$ cat config.mk
export PLATFORM = asap7
export DESIGN_NAME = pipelined_carry_adder_flat
export DESIGN_NICKNAME = d
export VERILOG_FILES = /design/src/rtl/pipelined_carry_adder_if.sv /design/src/rtl/pipelined_carry_adder.sv /design/src/flat_wrapper.sv
export SDC_FILE = /design/constraint.sdc
export NUM_CORES = 1
export LEC_CHECK = 0
export ABC_AREA = 1
export ABC_CLOCK_PERIOD_IN_PS = 290
export BUFFER_PORTS_ARGS = -buffer_cell BUFx2_ASAP7_75t_R
export CAP_MARGIN = 20
export CORE_ASPECT_RATIO = 0.7
export CORE_UTILIZATION = 30
export CORNER = TC
export CTS_CLUSTER_DIAMETER = 10
export DETAILED_ROUTE_END_ITERATION = 10
export GPL_ROUTABILITY_DRIVEN = 0
export RECOVER_POWER = 25
export SKIP_LAST_GASP = 1
export SLEW_MARGIN = 5
export SYNTH_ARGS = -nofsm -noshare
export SYNTH_HDL_FRONTEND = slang
export SYNTH_SLANG_ARGS = --single-unit
export TNS_END_PERCENT = 1
$ cat constraint.sdc
# times in ps, capacitances in fF
create_clock -name clk -period 290 [get_ports clk]
set_input_delay 29 -clock clk [delete_from_list [all_inputs] [get_ports clk]]
set_output_delay 29 -clock clk [all_outputs]
set_load 1 [all_outputs]
$ cat src/rtl/pipelined_carry_adder_if.sv
// Operand/result bundle for pipelined_carry_adder: valid/ready on both sides.
interface pipelined_carry_adder_if #(
    parameter int WIDTH = 16
);
    logic             in_valid;
    logic             in_ready;
    logic [WIDTH-1:0] a;
    logic [WIDTH-1:0] b;
    logic             cin;
    logic             sub;
    logic             out_valid;
    logic             out_ready;
    logic [WIDTH-1:0] sum;
    logic             cout;
    logic             ovf;

    modport master (
        output in_valid, a, b, cin, sub, out_ready,
        input  in_ready, out_valid, sum, cout, ovf
    );

    modport slave (
        input  in_valid, a, b, cin, sub, out_ready,
        output in_ready, out_valid, sum, cout, ovf
    );
endinterface

$ cat src/rtl/pipelined_carry_adder.sv
// WIDTH-bit add/sub resolved CHUNK bits per stage; result STAGES register stages after accept.
// A stalled output (out_valid && !out_ready) freezes every stage and deasserts in_ready.
module pipelined_carry_adder #(
    parameter int WIDTH  = 16,
    parameter int STAGES = 4
) (
    input logic                    clk,
    input logic                    rst,
    pipelined_carry_adder_if.slave io
);
    localparam int CHUNK = WIDTH / STAGES;
    localparam int CW    = CHUNK + 1;
    localparam int LAST  = STAGES - 1;

    logic [STAGES-1:0] vld_q, vld_d;
    logic [STAGES-1:0] c_q, c_d;
    logic [WIDTH-1:0]  a_q [STAGES];
    logic [WIDTH-1:0]  a_d [STAGES];
    logic [WIDTH-1:0]  b_q [STAGES];
    logic [WIDTH-1:0]  b_d [STAGES];
    logic [WIDTH-1:0]  s_q [STAGES];
    logic [WIDTH-1:0]  s_d [STAGES];
    logic [CW-1:0]     part [STAGES];
    logic [WIDTH-1:0]  b_eff;
    logic              c0;
    logic              adv;

    always_comb begin
        adv   = !(vld_q[LAST] && !io.out_ready);
        b_eff = io.sub ? ~io.b : io.b;
        c0    = io.sub ? 1'b1 : io.cin;
        vld_d = vld_q;
        c_d   = c_q;
        for (int k = 0; k < STAGES; k++) begin
            a_d[k]  = a_q[k];
            b_d[k]  = b_q[k];
            s_d[k]  = s_q[k];
            part[k] = '0;
        end

        if (adv) begin
            vld_d[0] = io.in_valid;
            if (io.in_valid) begin
                part[0] = {1'b0, io.a[CHUNK-1:0]} + {1'b0, b_eff[CHUNK-1:0]} + CW'(c0);
                a_d[0]  = io.a;
                b_d[0]  = b_eff;
                s_d[0]  = '0;
                s_d[0][CHUNK-1:0] = part[0][CHUNK-1:0];
                c_d[0]  = part[0][CHUNK];
            end
            // Stage k resolves chunk k; lower chunks ride along unchanged in s_q.
            for (int k = 1; k < STAGES; k++) begin
                vld_d[k] = vld_q[k-1];
                if (vld_q[k-1]) begin
                    part[k] = {1'b0, a_q[k-1][k*CHUNK +: CHUNK]}
                            + {1'b0, b_q[k-1][k*CHUNK +: CHUNK]}
                            + CW'(c_q[k-1]);
                    a_d[k]  = a_q[k-1];
                    b_d[k]  = b_q[k-1];
                    s_d[k]  = s_q[k-1];
                    s_d[k][k*CHUNK +: CHUNK] = part[k][CHUNK-1:0];
                    c_d[k]  = part[k][CHUNK];
                end
            end
        end
    end

    always_ff @(posedge clk) begin
        if (rst) begin
            vld_q <= '0;
            c_q   <= '0;
            for (int k = 0; k < STAGES; k++) begin
                a_q[k] <= '0;
                b_q[k] <= '0;
                s_q[k] <= '0;
            end
        end else begin
            vld_q <= vld_d;
            c_q   <= c_d;
            for (int k = 0; k < STAGES; k++) begin
                a_q[k] <= a_d[k];
                b_q[k] <= b_d[k];
                s_q[k] <= s_d[k];
            end
        end
    end

    assign io.in_ready  = adv;
    assign io.out_valid = vld_q[LAST];
    assign io.sum       = s_q[LAST];
    assign io.cout      = c_q[LAST];
    // Overflow uses b after inversion, so one rule covers add and subtract.
    assign io.ovf       = (a_q[LAST][WIDTH-1] == b_q[LAST][WIDTH-1])
                       && (s_q[LAST][WIDTH-1] != a_q[LAST][WIDTH-1]);
endmodule
$ cat src/flat_wrapper.sv
// flat-port wrapper written by rule: the top's interface ports become plain ports
module pipelined_carry_adder_flat 
#(
    parameter int WIDTH  = 16,
    parameter int STAGES = 4
)
  (clk, rst, io_in_valid, io_a, io_b, io_cin, io_sub, io_out_ready, io_in_ready, io_out_valid, io_sum, io_cout, io_ovf);
  pipelined_carry_adder_if #(.WIDTH(WIDTH)) io_i ();
  input logic clk;
  input logic rst;
  input wire logic [$bits(io_i.in_valid)-1:0] io_in_valid;
  input wire logic [$bits(io_i.a)-1:0] io_a;
  input wire logic [$bits(io_i.b)-1:0] io_b;
  input wire logic [$bits(io_i.cin)-1:0] io_cin;
  input wire logic [$bits(io_i.sub)-1:0] io_sub;
  input wire logic [$bits(io_i.out_ready)-1:0] io_out_ready;
  output wire logic [$bits(io_i.in_ready)-1:0] io_in_ready;
  output wire logic [$bits(io_i.out_valid)-1:0] io_out_valid;
  output wire logic [$bits(io_i.sum)-1:0] io_sum;
  output wire logic [$bits(io_i.cout)-1:0] io_cout;
  output wire logic [$bits(io_i.ovf)-1:0] io_ovf;
  assign io_i.in_valid = io_in_valid;
  assign io_i.a = io_a;
  assign io_i.b = io_b;
  assign io_i.cin = io_cin;
  assign io_i.sub = io_sub;
  assign io_i.out_ready = io_out_ready;
  assign io_in_ready = io_i.in_ready;
  assign io_out_valid = io_i.out_valid;
  assign io_sum = io_i.sum;
  assign io_cout = io_i.cout;
  assign io_ovf = io_i.ovf;
  pipelined_carry_adder #(.WIDTH(WIDTH), .STAGES(STAGES)) u_core (.clk(clk), .rst(rst), .io(io_i));
endmodule
==> qor.txt, run 1 <==
Status - finished, final reports clean
Clock Sinks - 98
Number of buffers inserted by port buffering - 57
Total Nets Final - 574
Unrepaired setup endpoints after global routing - no
HP Class - primary input to flip-flop
Area occupied by multi-input gates - 30.0 sq um
Area grow syn2layout - 13.7%
GRT Total Usage - 4.98%
Root buf cell - BUFx4
Final antenna-violating net count - 0
Register-to-Register Setup Slack - 19 ps
Synth top area share - 44.7%
Layout cell share with drive strength beyond 1 - 37.4%
Synth area leader - DFFHQNx1
Critical Path Source Type - flip-flop
Crit-path max FO - 3
Setup TNS - 0 ps
Maximum vdd drop - 0.00316 V
Synth warn - 1
Critical Path RT - 346 ps
Worst skew pair latency - 68 ps
Vias in the first global route - 3576
Worst slew pin tran - 141 ps
CTS tree - done
Longest Clk Path Bufs - 2
Gr ovfl total - 0
Fmax - 3680 MHz
Die height - 14.2 microns
Cell area after placement - 69.1 sq um
Ranking of synthesized cells by area - DFFHQNx1 45%, AOI21x1 11%, AO21x1 8.8%
Rows - 44
Xor and xnor area share after synthesis - 5.77%
Seq/Total Area, Yosys - 44.7%
Cell area after layout - 72.7 sq um
Hold WS - 1.68 ps
Setup bufs post-CTS - 0
Final max-slew violation count - 0
Simple-gate share of the synthesized area - 6.89%
Final HPWL from detailed placement - 813 microns
CTS Hold Bufs - 18
Hold Vio Cnt, Final - 0
Compound-cell area share of the yosys netlist - 30.9%
DRC - 0
Via count - 3875
DRT Pass-1 Iters - 3
Crit path DAT - 327 ps
FF/Latch Area - 28.6 sq um
Cells after Synth - 458
Initial Util - 30.9%
H-tree depth - 3
Slew headroom - 56.1%
Largest family of logic cells by synthesized area - compound AO/OA/AOI/OAI gates
Pwr/cell area - 12000 mW/mm^2
Leak Pwr - 60.4 nW
Initial DRC count - 86
Synth Area per Inst - 0.139 sq um
Post-synthesis adder-cell area fraction - 3.52%
Worst setup margin - 18.6 ps
ANT cells - 0
WL per Instance - 1.74 microns
Final Cycle Share - 93.6%
FF+latch count, synth - 98
Worst slack, placed - 15.3 ps
Final WL - 1.07 mm
First-pass GRT wire length - 1.77 mm
Final-report setup violation count - 0
Crit. End Element - flip-flop
Tmin final - 271 ps
Largest net degree at the start of global routing - 58
PostCTS Resize Cnt - 0
DIE WIDTH - 19.4 microns
Yosys cell types - 24
Mapped cell area - 63.9 sq um
Cts bufs inserted - 9
Final Skew - 5.70 ps
Syn nets - 507
Ports - 58
Via-to-Cell Ratio - 6.27
Fillers - 975
Clk slew on worst S/H paths - 31 ps
Critical path type - flip-flop to flip-flop
CORE AREA - 207 sq um
Die area - 276 sq um
Max-cap violations - 0
==> placed cells by master, fill, tap and decap left out, types with 4 or more instances in the layout <==
cell and count:
FAx1 11, BUFx4 9, AND2x2 4, BUFx6f 4
BUFx3 6, NOR2x1 15, NAND2x1 22, AO21x1 64
OA211x2 18, XOR2x2 19, DFFHQNx1 98, OA21x2 42
INVx1 55, OR2x2 5, BUFx2 76, AOI21x1 62
XNOR2x2 4
==> cells in the mapped netlist, drive strengths merged <==
cell type  number
NOR2           15
AO21           64
XOR2           19
DFFHQN         98
OR2             5
AOI21          62
XNOR2           4
FA             11
AO221           1
BUF            30
AND2            5
OA21           42
AND3            1
INV            57
OAI21           3
NAND2          23
OA211          18
==> kinds of logic (layout without fill, tap and decap cells) <==
group           after synthesis  count (layout)
simple gates                 49              49
fa+ha+maj                    11              11
flops                        98              98
buf+inv                      87             159
xor+xnor                     23              23
compound gates              190             190
==> worst max-delay path, cell delays in order (launching register included) <==
cell and delay, ps:
DFFHQNx1 58, INVx1 17, FAx1 25, INVx1 17, FAx1 39, FAx1 55
OA21x2 29, OA21x2 21
==> flip-flops by register name, indices dropped and copies added (netlist names) <==
name,count
u_core.s_q,40
u_core.b_q,25
u_core.vld_q,4
u_core.c_q,4
u_core.a_q,25
==> path summary, 6_finish.rpt <==
path         depth (start not counted)        startpoint           endpoint
min reg2reg                          1  u_core.s_q[1][5]   u_core.s_q[2][5]
max                                  7     u_core.c_q[1]  u_core.s_q[2][10]
max reg2reg                          7     u_core.c_q[1]  u_core.s_q[2][10]
min                                  4           io_a[3]      u_core.c_q[0]
==> layout make-up <==
type	count	area share, %
sequential	98	39.3
timing repair buffer	86	9.15
clock inverter	5	0.662
inverter	57	3.49
tap	88	3.53
multi-input combinational	273	41.4
clock buffer	11	2.47
==> per-stage QoR <==
stage          util (%)  total power [mW]  instances
4_1_cts            35.2             0.877        618
3_3_place_gp       33.5             0.606        584
2_1_floorplan         -             0.585        458
5_1_grt            35.2             0.896        618
6_report           35.2             0.871        618
3_5_place_dp       33.5             0.608        584
==> where the power goes <==
group	switching [mW]	internal, mW	leakage [nW]
Combinational	0.0699	0.0735	35.3
Sequential	0.0202	0.430	22.0
Clock	0.143	0.135	3.10
==> layer usage <==
layer	vias up	global-route usage, %	wire length [microns]
M7	-	0	0
M6	0	0	0
M5	0	1.04	21
M4	25	2.28	83
M3	133	7.32	403
M2	2103	13.9	564
M1	1614	-	-
(Power assumes the default switching activity.)
==> run 2: changes to the inputs <==
- CORE_ASPECT_RATIO: 0.7 -> not set
==> run 2 against run 1 <==
Critical path depth unchanged; highest routed layer unchanged; largest cell class unchanged; total power down 6.7%; sequential power about the same; core utilization down 0.28 points.
==> qor.txt, run 2 (synthesis gave the netlist of run 1 again) <==
Fmax - 3620 MHz (was 3680 MHz)
Cell family with most CP delay - adder cells (unchanged)
Crit path largest cell delay - 59 ps (was 58 ps)
Hold Vio Cnt, Final - 0 (unchanged)
Most common cell after layout, fill and taps aside - DFFHQNx1 (unchanged)
Worst slew pin tran - 141 ps (about the same)
Clock Sinks - 98 (unchanged)
DIE WIDTH - 16.6 microns (was 19.4 microns)
Hold WS - 3.52 ps (was 1.68 ps)
CTS tree - done (unchanged)
Root buf cell - BUFx4 (unchanged)
Die area - 275 sq um (was 276 sq um)
Via count - 3840 (was 3875)
PostCTS Resize Cnt - 0 (unchanged)
HP Class - primary input to flip-flop (unchanged)
ANT cells - 0 (unchanged)
Crit path DAT - 333 ps (was 327 ps)
Total Nets Final - 576 (was 574)
Via-to-Cell Ratio - 6.02 (was 6.27)
Final antenna-violating net count - 0 (unchanged)
Gr ovfl total - 0 (unchanged)
Layout cell share with drive strength beyond 1 - 37.4% (about the same)
Setup TNS - 0 ps (unchanged)
Longest Clk Path Bufs - 2 (unchanged)
Critical path's most frequent cell - FAx1 (unchanged)
Final max-slew violation count - 0 (unchanged)
Final Skew - 4.49 ps (was 5.70 ps)
Die height - 16.6 microns (was 14.2 microns)
Final HPWL from detailed placement - 782 microns (was 813 microns)
Tmin final - 276 ps (was 271 ps)
Critical path type - flip-flop to flip-flop (unchanged)
Critical Path RT - 347 ps (was 346 ps)
Vias in the first global route - 3771 (was 3576)
WL per Instance - 1.63 microns (was 1.74 microns)
Finished Layout Cells - 638 (was 618)
Largest register FFs - 40 (unchanged)
Rows - 53 (was 44)
Final Cycle Share - 95.3% (was 93.6%)
Max-cap violations - 0 (unchanged)
Number of buffers inserted by port buffering - 57 (unchanged)
Clk slew on worst S/H paths - 28 ps (was 31 ps)
Fillers - 1001 (was 975)
Maximum vdd drop - 0.00252 V (was 0.00316 V)
Largest register by flop count - u_core.s_q (unchanged)
GRT Total Usage - 4.86% (was 4.98%)
Worst skew pair latency - 66 ps (was 68 ps)
Wl on M2 - 496 microns (was 564 microns)
CORE AREA - 208 sq um (was 207 sq um)
Unrepaired setup endpoints after global routing - no (unchanged)
Pwr/cell area - 11200 mW/mm^2 (was 12000 mW/mm^2)
Worst slack, placed - 11.0 ps (was 15.3 ps)
Top sig layer - M5 (unchanged)
Initial DRC count - 76 (was 86)
H-tree depth - 3 (unchanged)
Initial Util - 30.7% (was 30.9%)
Top flop regs - u_core.s_q (40), u_core.a_q (25), u_core.b_q (25) (unchanged)
Most frequent cells in the layout - 98 x DFFHQNx1, 80 x BUFx2, 64 x AO21x1 (was 98 x DFFHQNx1, 76 x BUFx2, 64 x AO21x1)
Largest net degree at the start of global routing - 58 (unchanged)
DRC - 0 (unchanged)
Slew headroom - 56.0% (was 56.1%)
CP max-delay cell - DFFHQNx1 (unchanged)
Area grow syn2layout - 13.6% (was 13.7%)
WL M3 - 438 microns (was 403 microns)
Cts bufs inserted - 9 (unchanged)
Crit-path max FO - 3 (unchanged)
Cell total after placement - 604 (was 584)
Design Power - 812 uW (was 871 uW)
Leak Pwr - 59.1 nW (was 60.4 nW)
First-pass GRT wire length - 1.78 mm (was 1.77 mm)
Ports - 58 (unchanged)
Final WL - 1.04 mm (was 1.07 mm)
Final-report setup violation count - 0 (unchanged)
CP Cell Sequence - INVx1 > FAx1 > INVx1 > FAx1 > FAx1 > OA21x2 > OA21x2 (unchanged)
Status - finished, final reports clean (unchanged)
Worst setup margin - 13.6 ps (was 18.6 ps)
DRT Pass-1 Iters - 4 (was 3)
Setup bufs post-CTS - 0 (unchanged)
M4 WL - 73 microns (was 83 microns)
Crit. End Element - flip-flop (unchanged)
CP bufs+invs - 2 (unchanged)
Critical Path Source Type - flip-flop (unchanged)
==> run 2: layout make-up <==
cell class / instances / area [sq um] / share of cell area (%)
well taps: 106 / 3.09 / 4.26
clock buffers: 15 / 1.57 / 2.17
flip-flops and latches: 98 / 28.6 / 39.4
clock inverters: 1 / 0.0729 / 0.101
repair buffers: 88 / 6.69 / 9.23
multi-input cells: 273 / 30.0 / 41.3
inverters: 57 / 2.54 / 3.50
==> run 2: timing repair <==
action / CTS / global route
setup endpoints to repair: 0 / 0
hold buffers: 18 / 0
hold endpoints to repair: 15 / 0
==> run 2: layer usage <==
metal  global-route usage [%]  up-vias
M7                          0        -
M6                          0        0
M5                       1.73        0
M4                       1.79       27
M3                       8.09      154
M2                       12.4     2042
M1                          -     1617
==> run 2: worst register-to-register path: cells and delay by family, from the launching register on <==
| kind | cells | stage delay (ps) |
|---|---|---|
| buffers and inverters | 2 | 35 |
| flip-flops | 1 | 59 |
| adder cells (fa/ha/maj) | 3 | 125 |
| AO/OA/AOI/OAI | 2 | 50 |
==> run 2: path summary, 6_finish.rpt <==
| check | startpoint | endpoint | slack [ps] | cells after the start |
|---|---|---|---|---|
| hold reg to reg | u_core.s_q[1][7] | u_core.s_q[2][7] | 47 | 1 |
| setup / recovery | u_core.c_q[0] | u_core.s_q[1][6] | 14 | 7 |
| hold / removal | io_a[3] | u_core.c_q[0] | 4 | 4 |
| setup reg to reg | u_core.c_q[0] | u_core.s_q[1][6] | 14 | 7 |
==> run 2: through the flow <==
step / area, sq um / utilization, %
after detailed placement: 69.7 / 33.5
after floorplan: 63.9 / -
after CTS: 72.7 / 35.0
after global placement: 69.7 / 33.5
after global routing: 72.5 / 34.9
final: 72.5 / 34.9
==> run 2: where the power goes <==
group / total [mW] / switching (mW) / leakage, nW / internal [mW]
Sequential: 0.449 / 0.0193 / 22.0 / 0.430
Combinational: 0.143 / 0.0696 / 35.2 / 0.0735
Clock: 0.220 / 0.126 / 1.94 / 0.0945
Total: 0.812 / 0.214 / 59.1 / 0.598
==> run 3: changes to the inputs <==
- CORE_ASPECT_RATIO: not set -> 0.6
- RECOVER_POWER: 25 -> 100
==> run 3 against run 2 <==
Critical path depth is the same; largest power group unchanged; critical path type unchanged; global-route usage grew 0.24 points; sequential share of layout area grew 0.079 points.
==> qor.txt, run 3 (synthesis gave the netlist of run 1 again) <==
Leak Pwr - 60.1 nW (was 59.1 nW)
CTS tree - done (unchanged)
Critical path's most frequent cell - NAND2x1 (was FAx1)
ANT cells - 0 (unchanged)
Initial Util - 30.7% (about the same)
Clock Sinks - 98 (unchanged)
Grt peak-use layer - M2 (unchanged)
WL per Instance - 1.82 microns (was 1.63 microns)
Min-Delay Path Depth - 4 (unchanged)
Critical path type - flip-flop to flip-flop (unchanged)
Reg2reg end - u_core.b_q[0][14] (was u_core.s_q[1][6])
Final max-slew violation count - 0 (unchanged)
Setup TNS - 0 ps (unchanged)
Area grow syn2layout - 13.3% (was 13.6%)
Max-cap violations - 0 (unchanged)
Final-report setup violation count - 0 (unchanged)
Worst r2r src - u_core.vld_q[3] (was u_core.c_q[0])
Final WL - 1.11 mm (was 1.04 mm)
Util after Layout - 34.8% (was 34.9%)
Hold Vio Cnt, Final - 0 (unchanged)
Crit path largest cell delay - 54 ps (was 59 ps)
Final HPWL from detailed placement - 845 microns (was 782 microns)
Worst slack, placed - 17.3 ps (was 11.0 ps)
Layout cell share with drive strength beyond 1 - 37.2% (was 37.4%)
Final antenna-violating net count - 0 (unchanged)
First-pass GRT wire length - 1.83 mm (was 1.78 mm)
Largest net degree at the start of global routing - 58 (unchanged)
Initial DRC count - 102 (was 76)
DRT Pass-1 Iters - 3 (was 4)
Cell area after placement - 69.1 sq um (was 69.7 sq um)
DIE WIDTH - 20.8 microns (was 16.6 microns)
CORE AREA - 208 sq um (about the same)
M4 usage - 2.36% (was 1.79%)
Tmin final - 280 ps (was 276 ps)
Crit. End Element - flip-flop (unchanged)
Pwr/cell area - 12000 mW/mm^2 (was 11200 mW/mm^2)
Die height - 13.3 microns (was 16.6 microns)
Vias in the first global route - 3823 (was 3771)
Wl on M2 - 548 microns (was 496 microns)
Most frequent cells in the layout - 98 x DFFHQNx1, 79 x BUFx2, 64 x AO21x1 (was 98 x DFFHQNx1, 80 x BUFx2, 64 x AO21x1)
Rows - 41 (was 53)
Via-to-Cell Ratio - 6.43 (was 6.02)
Ports - 58 (unchanged)
Total Nets Final - 575 (was 576)
Hold Path End - u_core.c_q[0] (unchanged)
Hold WS - 2.28 ps (was 3.52 ps)
Critical Path Source Type - flip-flop (unchanged)
Top flop regs - u_core.s_q (40), u_core.a_q (25), u_core.b_q (25) (unchanged)
Final Cycle Share - 96.5% (was 95.3%)
DRC - 0 (unchanged)
Routing usage on M2 - 13.5% (was 12.4%)
Status - finished, final reports clean (unchanged)
Crit-path max FO - 18 (was 3)
Worst slew pin tran - 163 ps (was 141 ps)
Critical Path RT - 344 ps (was 347 ps)
Reg2Reg Depth - 7 (unchanged)
Root buf cell - BUFx4 (unchanged)
Final Skew - 4.01 ps (was 4.49 ps)
H-tree depth - 3 (unchanged)
Unrepaired setup endpoints after global routing - no (unchanged)
CP Cell Sequence - INVx1 > NAND2x1 > AND2x4 > INVx3 > BUFx4f > NAND2x1 > OA211x2 (was INVx1 > FAx1 > INVx1 > FAx1 > FAx1 > OA21x2 > OA21x2)
Cell family with most CP delay - simple AND/OR/NAND/NOR gates (was adder cells)
Largest register by flop count - u_core.s_q (unchanged)
CP bufs+invs - 3 (was 2)
Cell area after layout - 72.4 sq um (was 72.5 sq um)
Worst skew pair latency - 66 ps (about the same)
GRT Total Usage - 5.10% (was 4.86%)
Worst setup margin - 10.2 ps (was 13.6 ps)
CP max-delay cell - DFFHQNx1 (unchanged)
Die area - 277 sq um (was 275 sq um)
Finished Layout Cells - 612 (was 638)
Longest Clk Path Bufs - 2 (unchanged)
WL M3 - 453 microns (was 438 microns)
GR Util M3 - 8.19% (was 8.09%)
Cts bufs inserted - 9 (unchanged)
Design Power - 866 uW (was 812 uW)
Gr ovfl total - 0 (unchanged)
Via count - 3938 (was 3840)
Slew headroom - 49.2% (was 56.0%)
Clk slew on worst S/H paths - 29 ps (was 28 ps)
Number of buffers inserted by port buffering - 57 (unchanged)
Cell total after placement - 579 (was 604)
Setup bufs post-CTS - 0 (unchanged)
HP Class - primary input to flip-flop (unchanged)
Most common cell after layout, fill and taps aside - DFFHQNx1 (unchanged)
Maximum vdd drop - 0.00327 V (was 0.00252 V)
Crit path DAT - 333 ps (about the same)
Worst Min Path Start - io_a[3] (unchanged)
Register-to-Register Setup Slack - 10 ps (was 14 ps)
Largest register FFs - 40 (unchanged)
M4 WL - 82 microns (was 73 microns)
Fmax - 3570 MHz (was 3620 MHz)
-- run 3: cell types whose count changed in the layout (fill, tap and decap cells not counted) --
| cell | before | now |
|---|---|---|
| BUFx10 | 1 | 0 |
| BUFx2 | 80 | 79 |
| BUFx24 | 0 | 2 |
| BUFx3 | 9 | 3 |
| BUFx4f | 2 | 3 |
| BUFx6f | 2 | 4 |
| INVx3 | 2 | 3 |
-- run 3: repair_timing --
item	in CTS	in global routing
hold endpoints to repair	15	0
resized for setup	0	0
hold buffers	18	0
-- run 3: per-layer routing --
layer  share of wire (%)  vias up
M1                     -     1614
M2                    49     2161
M3                    41      127
M4                   7.4       36
M5                   2.4        0
M6                     0        0
M7                     0        -
-- run 3: cell type report --
type	count	area, sq um
Timing Repair Buffer	87	6.72
Inverter	57	2.54
Clock inverter	2	0.146
Tap cell	82	2.39
Clock buffer	13	2.03
Multi-Input combinational cell	273	30.0
Fill cell	963	136
Sequential cell	98	28.6
-- run 3: worst max path at each step --
| stage | startpoint | endpoint | slack (ps) | cells after the start |
|---|---|---|---|---|
| 6_report | u_core.vld_q[3] | u_core.b_q[0][14] | 10 | 7 |
| 2_1_floorplan | io_sub | u_core.s_q[0][3] | 0.3 | 10 |
| 3_3_place_gp | u_core.c_q[0] | u_core.s_q[1][6] | 22 | 7 |
| 3_5_place_dp | u_core.c_q[1] | u_core.s_q[2][10] | 17 | 7 |
| 4_1_cts | u_core.c_q[1] | u_core.s_q[2][10] | 16 | 7 |
| 5_1_grt | u_core.vld_q[3] | u_core.b_q[0][15] | 2 | 7 |
-- run 3: worst min-delay path: stages --
cell and delay, ps:
BUFx2 16, OR2x2 24, OAI21x1 8, AOI21x1 8
-- run 3: power breakdown --
part           switching (mW)  internal [mW]
sequential             0.0194          0.430
combinational          0.0702         0.0736
clock                   0.133          0.140
total                   0.223          0.643
